File: src/rtl/pc_trace_monitor.sv
`default_nettype none
// ============================================================================
//  Module   : pc_trace_monitor
//  Purpose  : Observes the retired-PC stream of the system under test,
//             buffers the PCs in a first-word-fall-through FIFO drained
//             over a valid/ready trace port, counts retirements and RUN
//             cycles, and ends the run on a halt (self-loop) or a watchdog
//             timeout.
//  Ports    : CLK             clock, all state changes on posedge
//             RESET           synchronous active-low reset
//             in_pc           retired PC
//             in_pc_enable    one retirement this cycle
//             in_trace_ready  consumer accepts the FIFO head
//             out_trace_valid FIFO non-empty
//             out_trace_pc    FIFO head PC (0 when empty)
//             out_retired     saturating count of retirements in RUN
//             out_cycles      saturating count of cycles in RUN
//             out_overflow    sticky: a retirement was dropped on full FIFO
//             out_halted      terminal state HALTED
//             out_timeout     terminal state TIMEOUT
//             out_done        terminal state reached and FIFO drained
//  Revision : 1.0  initial release
// ============================================================================
module pc_trace_monitor #(
    parameter int DEPTH          = 16,
    parameter int HALT_REPEAT    = 4,
    parameter int TIMEOUT_CYCLES = 100000,
    parameter int CNT_W          = 32
) (
    input  logic             CLK,
    input  logic             RESET,
    input  logic [31:0]      in_pc,
    input  logic             in_pc_enable,
    input  logic             in_trace_ready,
    output logic             out_trace_valid,
    output logic [31:0]      out_trace_pc,
    output logic [CNT_W-1:0] out_retired,
    output logic [CNT_W-1:0] out_cycles,
    output logic             out_overflow,
    output logic             out_halted,
    output logic             out_timeout,
    output logic             out_done
);

    localparam int               c_addr_w    = $clog2(DEPTH);
    localparam int               c_rep_w     = $clog2(HALT_REPEAT + 1);
    localparam logic [c_addr_w:0] c_depth    = (c_addr_w + 1)'(DEPTH);
    localparam logic [c_rep_w-1:0] c_halt_rep = c_rep_w'(HALT_REPEAT);
    // Compared in 64 bits so a timeout beyond the counter range never fires
    // through truncation.
    localparam logic [63:0]      c_timeout   = 64'(TIMEOUT_CYCLES);
    localparam logic [CNT_W-1:0] c_cnt_max   = {CNT_W{1'b1}};

    typedef enum logic [1:0] {
        ST_RUN     = 2'd0,
        ST_HALTED  = 2'd1,
        ST_TIMEOUT = 2'd2
    } state_t;

    state_t               r_state;
    state_t               w_state_next;

    logic [31:0]          r_mem [DEPTH];
    // Pointers carry one extra bit so full and empty are distinguishable.
    logic [c_addr_w:0]    r_wr_ptr;
    logic [c_addr_w:0]    r_rd_ptr;
    logic [c_addr_w:0]    w_count;
    logic                 w_empty;
    logic                 w_full;

    logic [CNT_W-1:0]     r_retired;
    logic [CNT_W-1:0]     r_cycles;
    logic [CNT_W-1:0]     w_cycles_next;
    logic                 r_overflow;
    logic [31:0]          r_last_pc;
    logic                 r_last_valid;
    logic [c_rep_w-1:0]   r_repeat;
    logic [c_rep_w-1:0]   w_repeat_next;

    logic                 w_running;
    logic                 w_capture;
    logic                 w_pop;
    logic                 w_push;
    logic                 w_drop;
    logic                 w_halt;
    logic                 w_timeout;

    assign w_count   = r_wr_ptr - r_rd_ptr;
    assign w_empty   = (r_wr_ptr == r_rd_ptr);
    assign w_full    = (w_count == c_depth);

    assign w_running = (r_state == ST_RUN);
    assign w_capture = w_running && in_pc_enable;
    // An empty FIFO has no valid head, so a same-cycle push is never popped.
    assign w_pop     = !w_empty && in_trace_ready;
    // A pop frees the slot the push needs when the FIFO is full.
    assign w_push    = w_capture && (!w_full || w_pop);
    assign w_drop    = w_capture && w_full && !w_pop;

    assign w_cycles_next = (r_cycles == c_cnt_max) ? r_cycles : r_cycles + 1'b1;
    assign w_repeat_next = (r_last_valid && (in_pc == r_last_pc))
                         ? r_repeat + 1'b1 : c_rep_w'(1);
    assign w_halt    = w_capture && (w_repeat_next == c_halt_rep);
    assign w_timeout = w_running && (64'(w_cycles_next) == c_timeout);

    always_comb begin
        w_state_next = r_state;
        case (r_state)
            ST_RUN: begin
                // Halt takes priority over a coincident timeout.
                if (w_halt)
                    w_state_next = ST_HALTED;
                else if (w_timeout)
                    w_state_next = ST_TIMEOUT;
            end
            default: w_state_next = r_state;
        endcase
    end

    always_ff @(posedge CLK) begin
        if (!RESET) begin
            r_state      <= ST_RUN;
            r_wr_ptr     <= '0;
            r_rd_ptr     <= '0;
            r_retired    <= '0;
            r_cycles     <= '0;
            r_overflow   <= 1'b0;
            r_last_pc    <= '0;
            r_last_valid <= 1'b0;
            r_repeat     <= '0;
        end else begin
            r_state <= w_state_next;
            if (w_push)
                r_wr_ptr <= r_wr_ptr + 1'b1;
            if (w_pop)
                r_rd_ptr <= r_rd_ptr + 1'b1;
            if (w_running)
                r_cycles <= w_cycles_next;
            if (w_capture) begin
                if (r_retired != c_cnt_max)
                    r_retired <= r_retired + 1'b1;
                r_last_pc    <= in_pc;
                r_last_valid <= 1'b1;
                r_repeat     <= w_repeat_next;
            end
            if (w_drop)
                r_overflow <= 1'b1;
        end
    end

    // Storage needs no reset: the head is masked whenever the FIFO is empty.
    always_ff @(posedge CLK) begin
        if (w_push)
            r_mem[r_wr_ptr[c_addr_w-1:0]] <= in_pc;
    end

    assign out_trace_valid = !w_empty;
    assign out_trace_pc    = w_empty ? 32'h0 : r_mem[r_rd_ptr[c_addr_w-1:0]];
    assign out_retired     = r_retired;
    assign out_cycles      = r_cycles;
    assign out_overflow    = r_overflow;
    assign out_halted      = (r_state == ST_HALTED);
    assign out_timeout     = (r_state == ST_TIMEOUT);
    assign out_done        = !w_running && w_empty;

endmodule
`default_nettype wire
File: config.mk
export PLATFORM = asap7
export DESIGN_NAME = pc_trace_monitor
export DESIGN_NICKNAME = d
export VERILOG_FILES = /design/src/rtl/pc_trace_monitor.sv
export SDC_FILE = /design/constraint.sdc
export NUM_CORES = 1
export LEC_CHECK = 0
export ABC_AREA = 1
export BUFFER_PORTS_ARGS = -buffer_cell BUFx2_ASAP7_75t_R
export CAP_MARGIN = 25
export CELL_PAD_IN_SITES_DETAIL_PLACEMENT = 0
export CELL_PAD_IN_SITES_GLOBAL_PLACEMENT = 1
export CORE_UTILIZATION = 45
export CORNER = WC
export DETAILED_ROUTE_END_ITERATION = 10
export GPL_TIMING_DRIVEN = 0
export PLACE_DENSITY = 0.87
export SYNTH_ARGS = -nofsm -noshare
export SYNTH_HDL_FRONTEND = slang
export SYNTH_SLANG_ARGS = --single-unit
File: constraint.sdc
# times in ps, capacitances in fF
create_clock -name CLK -period 1100 [get_ports CLK]
set_input_delay 220 -clock CLK [delete_from_list [all_inputs] [get_ports CLK]]
set_output_delay 220 -clock CLK [all_outputs]
set_load 0.5 [all_outputs]
==> results of run 1 <==
-- critical path: cells and delay by family (launching register included) --
family	cells	cell delay [ps]
AO/OA/AOI/OAI	4	153
flip-flops	1	119
buffers and inverters	5	346
-- metrics by stage --
| stage | hold slack, ps | worst slack [ps] | total power [mW] | util, % |
|---|---|---|---|---|
| final | 75.0 | 109 | 1.36 | 48.8 |
| after global routing | 77.2 | 93.6 | 1.38 | 48.8 |
| after CTS | 75.4 | 117 | 1.35 | 48.8 |
| after detailed placement | 75.5 | 275 | 0.909 | 47.0 |
| after global placement | 74.5 | 268 | 0.907 | 47.0 |
| after floorplan | 72.8 | 488 | 0.853 | - |
-- power by group --
part	switching (mW)	internal, mW	leakage, nW
registers	0.0370	0.619	1990
clock network	0.198	0.263	385
logic	0.124	0.109	3720
-- path summary, 6_finish.rpt --
check / startpoint / to / slack [ps] / depth (start not counted)
setup / recovery: register / out_trace_pc[3] / 109 / 9
hold / removal: r_mem[11][16]$_DFFE_PP_ / r_mem[11][16]$_DFFE_PP_ / 75 / 1
setup reg to reg: r_wr_ptr[1]$_SDFFE_PN0P_ / r_mem[15][17]$_DFFE_PP_ / 486 / 11
hold reg to reg: r_mem[11][16]$_DFFE_PP_ / r_mem[11][16]$_DFFE_PP_ / 75 / 1
-- flip-flops by register name, summed over array words and instances, names as in the netlist, named ones only --
name,cells
out_overflow,1
r_mem,512
r_wr_ptr,5
r_repeat,3
r_last_pc,32
out_retired,32
r_last_valid,1
r_rd_ptr,5
out_cycles,32
r_state,2
-- routing by layer --
metal	part of all wire (%)	GRT usage [%]	wire length, um
M6	0.033	0	4
M4	12	3.12	1410
M5	2.0	1.95	240
M3	49	26.4	5930
M7	0	0	0
M2	38	30.9	4570
-- kinds of logic after synthesis --
logic type      synth area share (%)
simple gates                    18.5
compound gates                  31.8
flops                           41.8
xor+xnor                        1.32
buf+inv                         6.54
-- final cells by class --
class	count	share of cell area, %
multi-input combinational	2304	47.9
sequential	629	38.8
buffer	316	5.12
clock buffer	61	3.65
tap	288	1.78
timing repair buffer	104	1.60
inverter	101	0.950
clock inverter	7	0.194
-- cells in the final DEF (no fill, tap or decap), types with 3 or more instances in the layout --
cell	n
INVx2	3
AO21x2	10
DFFHQNx1	629
BUFx8	5
AND2x2	97
NOR2x2	6
NOR3x1	10
AO32x1	64
BUFx10	8
AOI211x1	5
OAI21x1	406
XNOR2x2	11
INVx1	97
BUFx16f	34
OAI22x1	5
AND4x1	10
AOI221x1	7
AO21x1	692
NOR2x1	219
INVx3	4
AOI21x1	105
OA21x2	71
NAND3x1	7
OR3x1	3
AND3x1	60
BUFx2	370
BUFx4f	18
XOR2x2	23
BUFx24	7
BUFx3	38
NAND2x1	473
NAND2x2	6
==> metrics.md, run 1 <==
| Metric | Value |
|---|---|
| Status | complete, no violations |
| Lkg Pwr | 6090 nW |
| # resized after CTS | 0 |
| Slew @ Worst Pin | 197 ps |
| Synth top area share | 41.8% |
| Register area share after synthesis | 41.8% |
| Synth cell types | 40 |
| Die W | 33.2 um |
| # IOs | 137 |
| Mapped cell area | 438 um^2 |
| DR pass1 iterations | 4 |
| CP Capture Type | primary output |
| Main flop type after synthesis | DFFHQNx1 |
| Gr ovfl total | 0 |
| Fmax | 1010 MHz |
| Tcrit/Tclk final | 90.1% |
| Endpoints failing hold | 0 |
| Synth top cells by count | AO21x1 (692), DFFHQNx1 (629), NAND2x1 (473) |
| Die area | 1100 um^2 |
| Register bit total from synthesis | 629 |
| Diodes inserted | 0 |
| H-Tree Depth | 2 |
| Vias in the first global route | 27300 |
| Setup tns final | 0 ps |
| WP data arrival | 771 ps |
| Reg area | 183 um^2 |
| Die Y | 33.2 um |
| Cells after synthesis | 3350 |
| Residual DRC | 0 |
| Tot GR Track Use | 12.8% |
| Fillers | 4907 |
| Slowest Stage Delay on Critical Path | 119 ps |
| Avg WL per Cell | 3.19 um |
| Worst skew pair latency | 140 ps |
| DR vias/cell | 8.40 |
| Clock skew | 13.9 ps |
| Avg Cell Area, Syn | 0.131 um^2 |
| Reg clk slew, reported paths | 25 ps |
| Post-Layout Cell Count | 3810 |
| Fin nets | 3529 |
| Slowest stage cell, crit path | DFFHQNx1 |
| Port-buffer cells | 104 |
| # Post-CTS Setup Buffers | 0 |
| CP Cell Sequence | INVx1 -> BUFx2 -> BUFx2 -> BUFx2 -> AO21x1 -> AO32x1 -> AO21x1 -> AOI21x1 -> BUFx2 |
| Pwr Density | 2870 nW/um^2 |
| Critical path type | register to primary output |
| Placed Area | 454 um^2 |
| Core Region | 967 um^2 |
| Multi-input logic area | 226 um^2 |
| Share of layout cells above drive strength 1 | 20.5% |
| Syn. warnings | 1 |
| CTS tree | done |
| Core Rows | 115 |
| CP Data Required Time | 880 ps |
| Area leader, netlist | DFFHQNx1 |
| CTS root buffer | BUFx8 |
| First-pass GRT wire length | 17300 um |
| Syn_nets | 3386 |
| Most frequent cell after synthesis | AO21x1 |
| Iter 0 DRT Violations | 555 |
| Area contributors post-synth | DFFHQNx1 (42%), AO21x1 (14%), OAI21x1 (11%), NAND2x1 (9.4%), BUFx2 (4.4%) |
| CP max FO | 10 |
| Sink Count | 629 |
| Final Instance Area | 473 um^2 |
| # placed instances | 3742 |
| HP Class | register to register |
| Routed WL | 12200 um |
| RSZ-0062 raised after global routing | false |
| Post-synth ARST share | 0% |
| DRT antenna net count | 0 |
| Min cycle time layout | 991 ps |
| Longest Clk Path Bufs | 3 |
| Peak supply drop | 1630 uV |
| Most frequent CP cell | BUFx2 |
| Cts bufs inserted | 37 |
| Gp weighted congestion | 0.607 |
| Max-slew violations | 0 |
| Initial Utilization | 45.3% |
| Final HPWL DP | 8890 um |
| Via Count | 32000 |
| Largest net degree at the start of global routing | 25 |
| Setup violators final | 0 |
| Area delta synth->final | 7.79% |
| Max_slew headroom | 38.4% |
| Max-Cap Viols | 0 |
| Critical Path Start Type | register |
| Cts hold-fix bufs | 0 |
(Power assumes the default switching activity.)
==> inputs of run 2 (changes only) <==
--- a/config.mk
+++ b/config.mk
@@ -10,6 +10,8 @@
 export CAP_MARGIN = 25
 export CELL_PAD_IN_SITES_DETAIL_PLACEMENT = 0
 export CELL_PAD_IN_SITES_GLOBAL_PLACEMENT = 1
+export CORE_ASPECT_RATIO = 0.7
+export CORE_MARGIN = 0.75
 export CORE_UTILIZATION = 45
 export CORNER = WC
 export DETAILED_ROUTE_END_ITERATION = 10
==> run 2 against run 1 <==
Effect of this change: sequential power hardly changed; setup slack improved by 9.6 ps; combinational power about the same; cell count down 1.5%; hold slack gained 0.057 ps; highest routed layer unchanged; non-clock buffer count did not move; register-to-register slack got worse by 9 ps; first-iteration DRC count rose by 13%; count of clock-buffer cells in the layout shrank 14; clock skew up 1.0 ps; utilization is 0.42 points lower; largest cell class unchanged; global-route usage grew 0.70 points.
==> metrics.md, run 2 (synthesized netlist as in run 1, its figures left out) <==
| Metric | Value |
|---|---|
| Status | complete, no violations |
| HP Class | register to register |
| Die W | 38.8 um (+17%) |
| CTS root buffer | BUFx8 |
| H-Tree Depth | 2 (unchanged) |
| RSZ-0062 raised after global routing | false |
| WP data arrival | 761 ps (-10 ps) |
| Int Power | 0.925 mW (-6.7%) |
| Die area | 1070 um^2 (-2.9%) |
| Core Region | 966 um^2 (-0.17%) |
| Max_slew headroom | 41.9% (+3.6 points) |
| Worst skew pair latency | 139 ps (about the same) |
| CTS tree | done |
| Final HPWL DP | 9210 um (+3.7%) |
| Share of layout cells above drive strength 1 | 20.3% (-0.25 points) |
| Critical path type | register to primary output |
| Endpoints failing hold | 0 (unchanged) |
| Placed Area | 453 um^2 (-0.30%) |
| First-pass GRT wire length | 17500 um (+1.2%) |
| CP Capture Type | primary output |
| Die Y | 27.6 um (-17%) |
| Core Rows | 96 (-17%) |
| Reg clk slew, reported paths | 25 ps (about the same) |
| Critical Path Start Type | register |
| Cts hold-fix bufs | 0 (unchanged) |
| Setup tns final | 0 ps (unchanged) |
| Most common cell after layout, fill and taps aside | AO21x1 |
| Max-Cap Viols | 0 (unchanged) |
| Vias in the first global route | 27100 (-0.75%) |
| Logic pwr share | 18.4% (+0.9 points) |
| Clock network power share | 30.4% (-3.6 points) |
| Diodes inserted | 0 (unchanged) |
| Clock skew | 14.9 ps (+1.02 ps) |
| Initial Utilization | 45.4% (+0.079 points) |
| Cts bufs inserted | 35 (-5.4%) |
| Peak supply drop | 1470 uV (-9.9%) |
| Pwr Density | 2750 nW/um^2 (-4.2%) |
| # Post-CTS Setup Buffers | 0 (unchanged) |
| DR pass1 iterations | 4 (unchanged) |
| DR vias/cell | 8.64 (+2.9%) |
| Tot GR Track Use | 13.5% (+0.70 points) |
| Most frequent cells in the layout | AO21x1 (692), DFFHQNx1 (629), NAND2x1 (473) |
| Max-slew violations | 0 (unchanged) |
| Final Instance Area | 468 um^2 (-1.0%) |
| Lkg Pwr | 6000 nW (-1.5%) |
| DRT antenna net count | 0 (unchanged) |
| Max reg flops | 512 (unchanged) |
| Longest Clk Path Bufs | 3 (unchanged) |
| # IOs | 137 (unchanged) |
| Sink Count | 629 (unchanged) |
| Setup violators final | 0 (unchanged) |
| Slew @ Worst Pin | 186 ps (-11.4 ps) |
| CP max FO | 10 (unchanged) |
| Via Count | 32400 (+1.3%) |
| CP Data Required Time | 880 ps (about the same) |
| Min cycle time layout | 981 ps (-9.60 ps) |
| Residual DRC | 0 (unchanged) |
| Largest net degree at the start of global routing | 27 (+8.0%) |
| Port-buffer cells | 104 (unchanged) |
| Tcrit/Tclk final | 89.2% (-0.87 points) |
| # resized after CTS | 0 (unchanged) |
| Fin nets | 3527 (-0.057%) |
| Psw | 0.355 mW (-1.2%) |
| Gp weighted congestion | 0.618 (+1.7%) |
| Avg WL per Cell | 3.31 um (+3.6%) |
| Fmax | 1020 MHz (+0.98%) |
| Gr ovfl total | 0 (unchanged) |
| Sw frac | 27.6% (+1.1 points) |
| Sequential share of power | 51.2% (+2.7 points) |
| Area delta synth->final | 6.67% |
| Iter 0 DRT Violations | 629 (+13%) |
| Routed WL | 12400 um (+2.1%) |
## run 2: worst max-delay path, stage by stage (launching register included)
cell and delay, ps:
DFFHQNx1 124, INVx1 49, BUFx2 77, BUFx2 86
BUFx2 87, AO21x1 49, AO32x1 38, AO21x1 39
AOI21x1 20, BUFx2 39
## run 2: worst paths after layout
path / from / to / slack (ps) / cells after the start
max: register / out_trace_pc[4] / 119 / 9
min: r_mem[3][19]$_DFFE_PP_ / r_mem[3][19]$_DFFE_PP_ / 75 / 1
max reg2reg: r_wr_ptr[1]$_SDFFE_PN0P_ / r_mem[15][16]$_DFFE_PP_ / 477 / 11
min reg2reg: r_mem[3][19]$_DFFE_PP_ / r_mem[3][19]$_DFFE_PP_ / 75 / 1
## run 2: metal layers
metal / GRT usage, % / share of wire (%) / wire (um)
M7: 0 / 0 / 0
M6: 0 / 0.016 / 2
M3: 23.7 / 42 / 5200
M5: 1.98 / 2.0 / 252
M2: 36.1 / 41 / 5030
M4: 4.83 / 15 / 1920
## run 2: layout make-up
| type | count | area, um^2 |
|---|---|---|
| inverters | 101 | 4.49 |
| plain buffers | 316 | 24.2 |
| multi-input cells | 2304 | 226 |
| clock buffers | 47 | 12.8 |
| flip-flops and latches | 629 | 183 |
| fillers | 4859 | 498 |
| clock inverters | 10 | 1.85 |
| repair buffers | 104 | 7.58 |
| well taps | 241 | 7.03 |
## run 2: power groups by stage
stage	combinational [mW]	sequential (mW)	clock, mW
floorplan	0.182	0.671	0
global placement	0.232	0.675	0
detailed placement	0.233	0.676	0
CTS	0.234	0.658	0.389
global route	0.245	0.661	0.404
finish	0.237	0.658	0.390
## run 2: per-stage QoR
step | utilization (%) | hold slack [ps] | setup slack, ps | std cells | total power, mW
CTS | 48.4 | 75.6 | 118 | 3752 | 1.28
detailed placement | 46.9 | 75.5 | 272 | 3695 | 0.909
floorplan | - | 72.8 | 488 | 3350 | 0.853
finish | 48.4 | 75.1 | 119 | 3752 | 1.29
global placement | 46.9 | 74.4 | 269 | 3695 | 0.907
global route | 48.4 | 76.6 | 91.5 | 3752 | 1.31
==> inputs of run 3 (changes only) <==
--- a/config.mk
+++ b/config.mk
@@ -14,6 +14,7 @@
 export CORE_MARGIN = 0.75
 export CORE_UTILIZATION = 45
 export CORNER = WC
+export CTS_BUF_LIST = BUFx8_ASAP7_75t_R
 export DETAILED_ROUTE_END_ITERATION = 10
 export GPL_TIMING_DRIVEN = 0
 export PLACE_DENSITY = 0.87
==> run 3 against run 2 <==
Effect of this change: count of clock-buffer cells in the layout grew 43; cell count grew 1.7%; register-to-register slack better by 5 ps; non-clock buffer count unchanged; setup slack gained 4.6 ps; first-iteration DRC count is 11% lower; sequential power is essentially flat; highest routed layer unchanged.
==> metrics.md, run 3 (synthesized netlist as in run 1, its figures left out) <==
| Metric | Value |
|---|---|
| Setup WS post-layout | 123 ps (+4.60 ps) |
| Die area | 1070 um^2 (unchanged) |
| Clock skew | 9.72 ps (-5.18 ps) |
| Hold_ws | 75.3 ps (+0.248 ps) |
| Routed WL | 12500 um (+0.69%) |
| Critical Path Start Type | register |
| Logic pwr share | 18.1% (-0.3 points) |
| HP Class | register to register |
| Slew @ Worst Pin | 185 ps (-0.435 ps) |
| Most frequent cells in the layout | AO21x1 (692), DFFHQNx1 (629), NAND2x1 (473) |
| Max-slew violations | 0 (unchanged) |
| Initial Utilization | 45.4% (unchanged) |
| Max reg flops | 512 (unchanged) |
| RSZ-0062 raised after global routing | false |
| Final HPWL DP | 9210 um (unchanged) |
| Max-Cap Viols | 0 (unchanged) |
| Die Y | 27.6 um (unchanged) |
| Gr ovfl total | 0 (unchanged) |
| Setup violators final | 0 (unchanged) |
| Min cycle time layout | 977 ps (-4.60 ps) |
| Reg clk slew, reported paths | 24 ps (about the same) |
| # resized after CTS | 0 (unchanged) |
| Vias in the first global route | 27500 (+1.5%) |
| DP Worst Slack | 272 ps (unchanged) |
| DR pass1 iterations | 6 (+2) |
| Die W | 38.8 um (unchanged) |
| Lkg Pwr | 6020 nW (+0.34%) |
| Setup tns final | 0 ps (unchanged) |
| Status | complete, no violations |
| Max_slew headroom | 42.1% (+0.14 points) |
| WP data arrival | 757 ps (-5 ps) |
| Cts hold-fix bufs | 0 (unchanged) |
| Gp weighted congestion | 0.618 (unchanged) |
| Clock network power share | 31.6% (+1.2 points) |
| Worst skew pair latency | 135 ps (-4 ps) |
| Pwr Density | 2780 nW/um^2 (+1.2%) |
| Tot GR Track Use | 13.7% (+0.16 points) |
| Peak supply drop | 1060 uV (-28%) |
| Core Rows | 96 (unchanged) |
| Area delta synth->final | 7.30% |
| Port-buffer cells | 104 (unchanged) |
| CP Capture Type | primary output |
| Psw | 0.353 mW (-0.56%) |
| Avg WL per Cell | 3.27 um (-1.0%) |
| DR vias/cell | 8.55 (-1.1%) |
| CTS tree | done |
| Most common cell after layout, fill and taps aside | AO21x1 |
| Cts bufs inserted | 75 (+110%) |
| CP max FO | 10 (unchanged) |
| Longest Clk Path Bufs | 3 (unchanged) |
| Endpoints failing hold | 0 (unchanged) |
| Tcrit/Tclk final | 88.8% (-0.42 points) |
| Iter 0 DRT Violations | 557 (-11%) |
| # Post-CTS Setup Buffers | 0 (unchanged) |
| Fin nets | 3567 (+1.1%) |
| Sequential share of power | 50.3% (-0.9 points) |
| Int Power | 0.950 mW (+2.7%) |
| Critical path type | register to primary output |
| DRT antenna net count | 0 (unchanged) |
| Diodes inserted | 0 (unchanged) |
| Largest net degree at the start of global routing | 13 (-52%) |
| Core Region | 966 um^2 (unchanged) |
| Sw frac | 26.9% (-0.63 points) |
| CTS root buffer | BUFx8 |
| Sink Count | 629 (unchanged) |
| Final Util | 48.7% (+0.29 points) |
| Share of layout cells above drive strength 1 | 21.1% (+0.84 points) |
| H-Tree Depth | 3 (+1) |
| Final Power | 1.31 mW (+1.8%) |
| Residual DRC | 0 (unchanged) |
| CP Data Required Time | 880 ps (about the same) |
| Fmax | 1020 MHz (+0.47%) |
| # IOs | 137 (unchanged) |
| Via Count | 32600 (+0.63%) |
| First-pass GRT wire length | 17600 um (+0.69%) |
==> run 3: power by group through the flow <==
stage               Clock [mW]  Combinational [mW]  Sequential [mW]
floorplan                    0               0.182            0.671
global placement             0               0.232            0.675
detailed placement           0               0.233            0.676
CTS                      0.412               0.234            0.658
global route             0.431               0.245            0.661
finish                   0.413               0.237            0.659
==> run 3: routing by layer <==
| layer | vias up | GRT usage (%) | part of all wire (%) | wire (um) |
|---|---|---|---|---|
| M1 | 11700 | - | - | - |
| M2 | 18100 | 36.4 | 41 | 5090 |
| M3 | 2583 | 23.5 | 42 | 5200 |
| M4 | 270 | 5.15 | 15 | 1910 |
| M5 | 4 | 2.42 | 2.3 | 293 |
| M6 | 0 | 0 | 0.0080 | 1 |
| M7 | - | 0 | 0 | 0 |
==> run 3: worst max-delay path: stages (launching register included) <==
cell and delay (ps):
DFFHQNx1 123, INVx1 48, BUFx2 78, BUFx2 86, BUFx2 87, AO21x1 46, AO32x1 36, AO21x1 42
AOI21x1 21, BUFx2 37
==> run 3: stage by stage <==
step / instances / instance area [um^2]
6_report: 3816 / 470
5_1_grt: 3816 / 470
4_1_cts: 3816 / 470
3_5_place_dp: 3695 / 453
3_3_place_gp: 3695 / 453
2_1_floorplan: 3350 / 438
==> run 3: worst paths after layout <==
kind / startpoint / end / slack (ps) / depth (start not counted)
setup / recovery: register / out_trace_pc[5] / 123 / 9
hold / removal: r_mem[11][26]$_DFFE_PP_ / r_mem[11][26]$_DFFE_PP_ / 75 / 1
setup reg to reg: r_state[1]$_SDFFE_PN0P_ / r_mem[10][18]$_DFFE_PP_ / 482 / 9
hold reg to reg: r_mem[11][26]$_DFFE_PP_ / r_mem[11][26]$_DFFE_PP_ / 75 / 1
==> run 3: layout make-up <==
cell class,count,area [um^2]
buffer,316,24.2
clock buffer,90,15.7
clock inverter,31,1.66
fill,4882,495
inverter,101,4.49
multi-input combinational,2304,226
sequential,629,183
tap,241,7.03
timing repair buffer,104,7.58
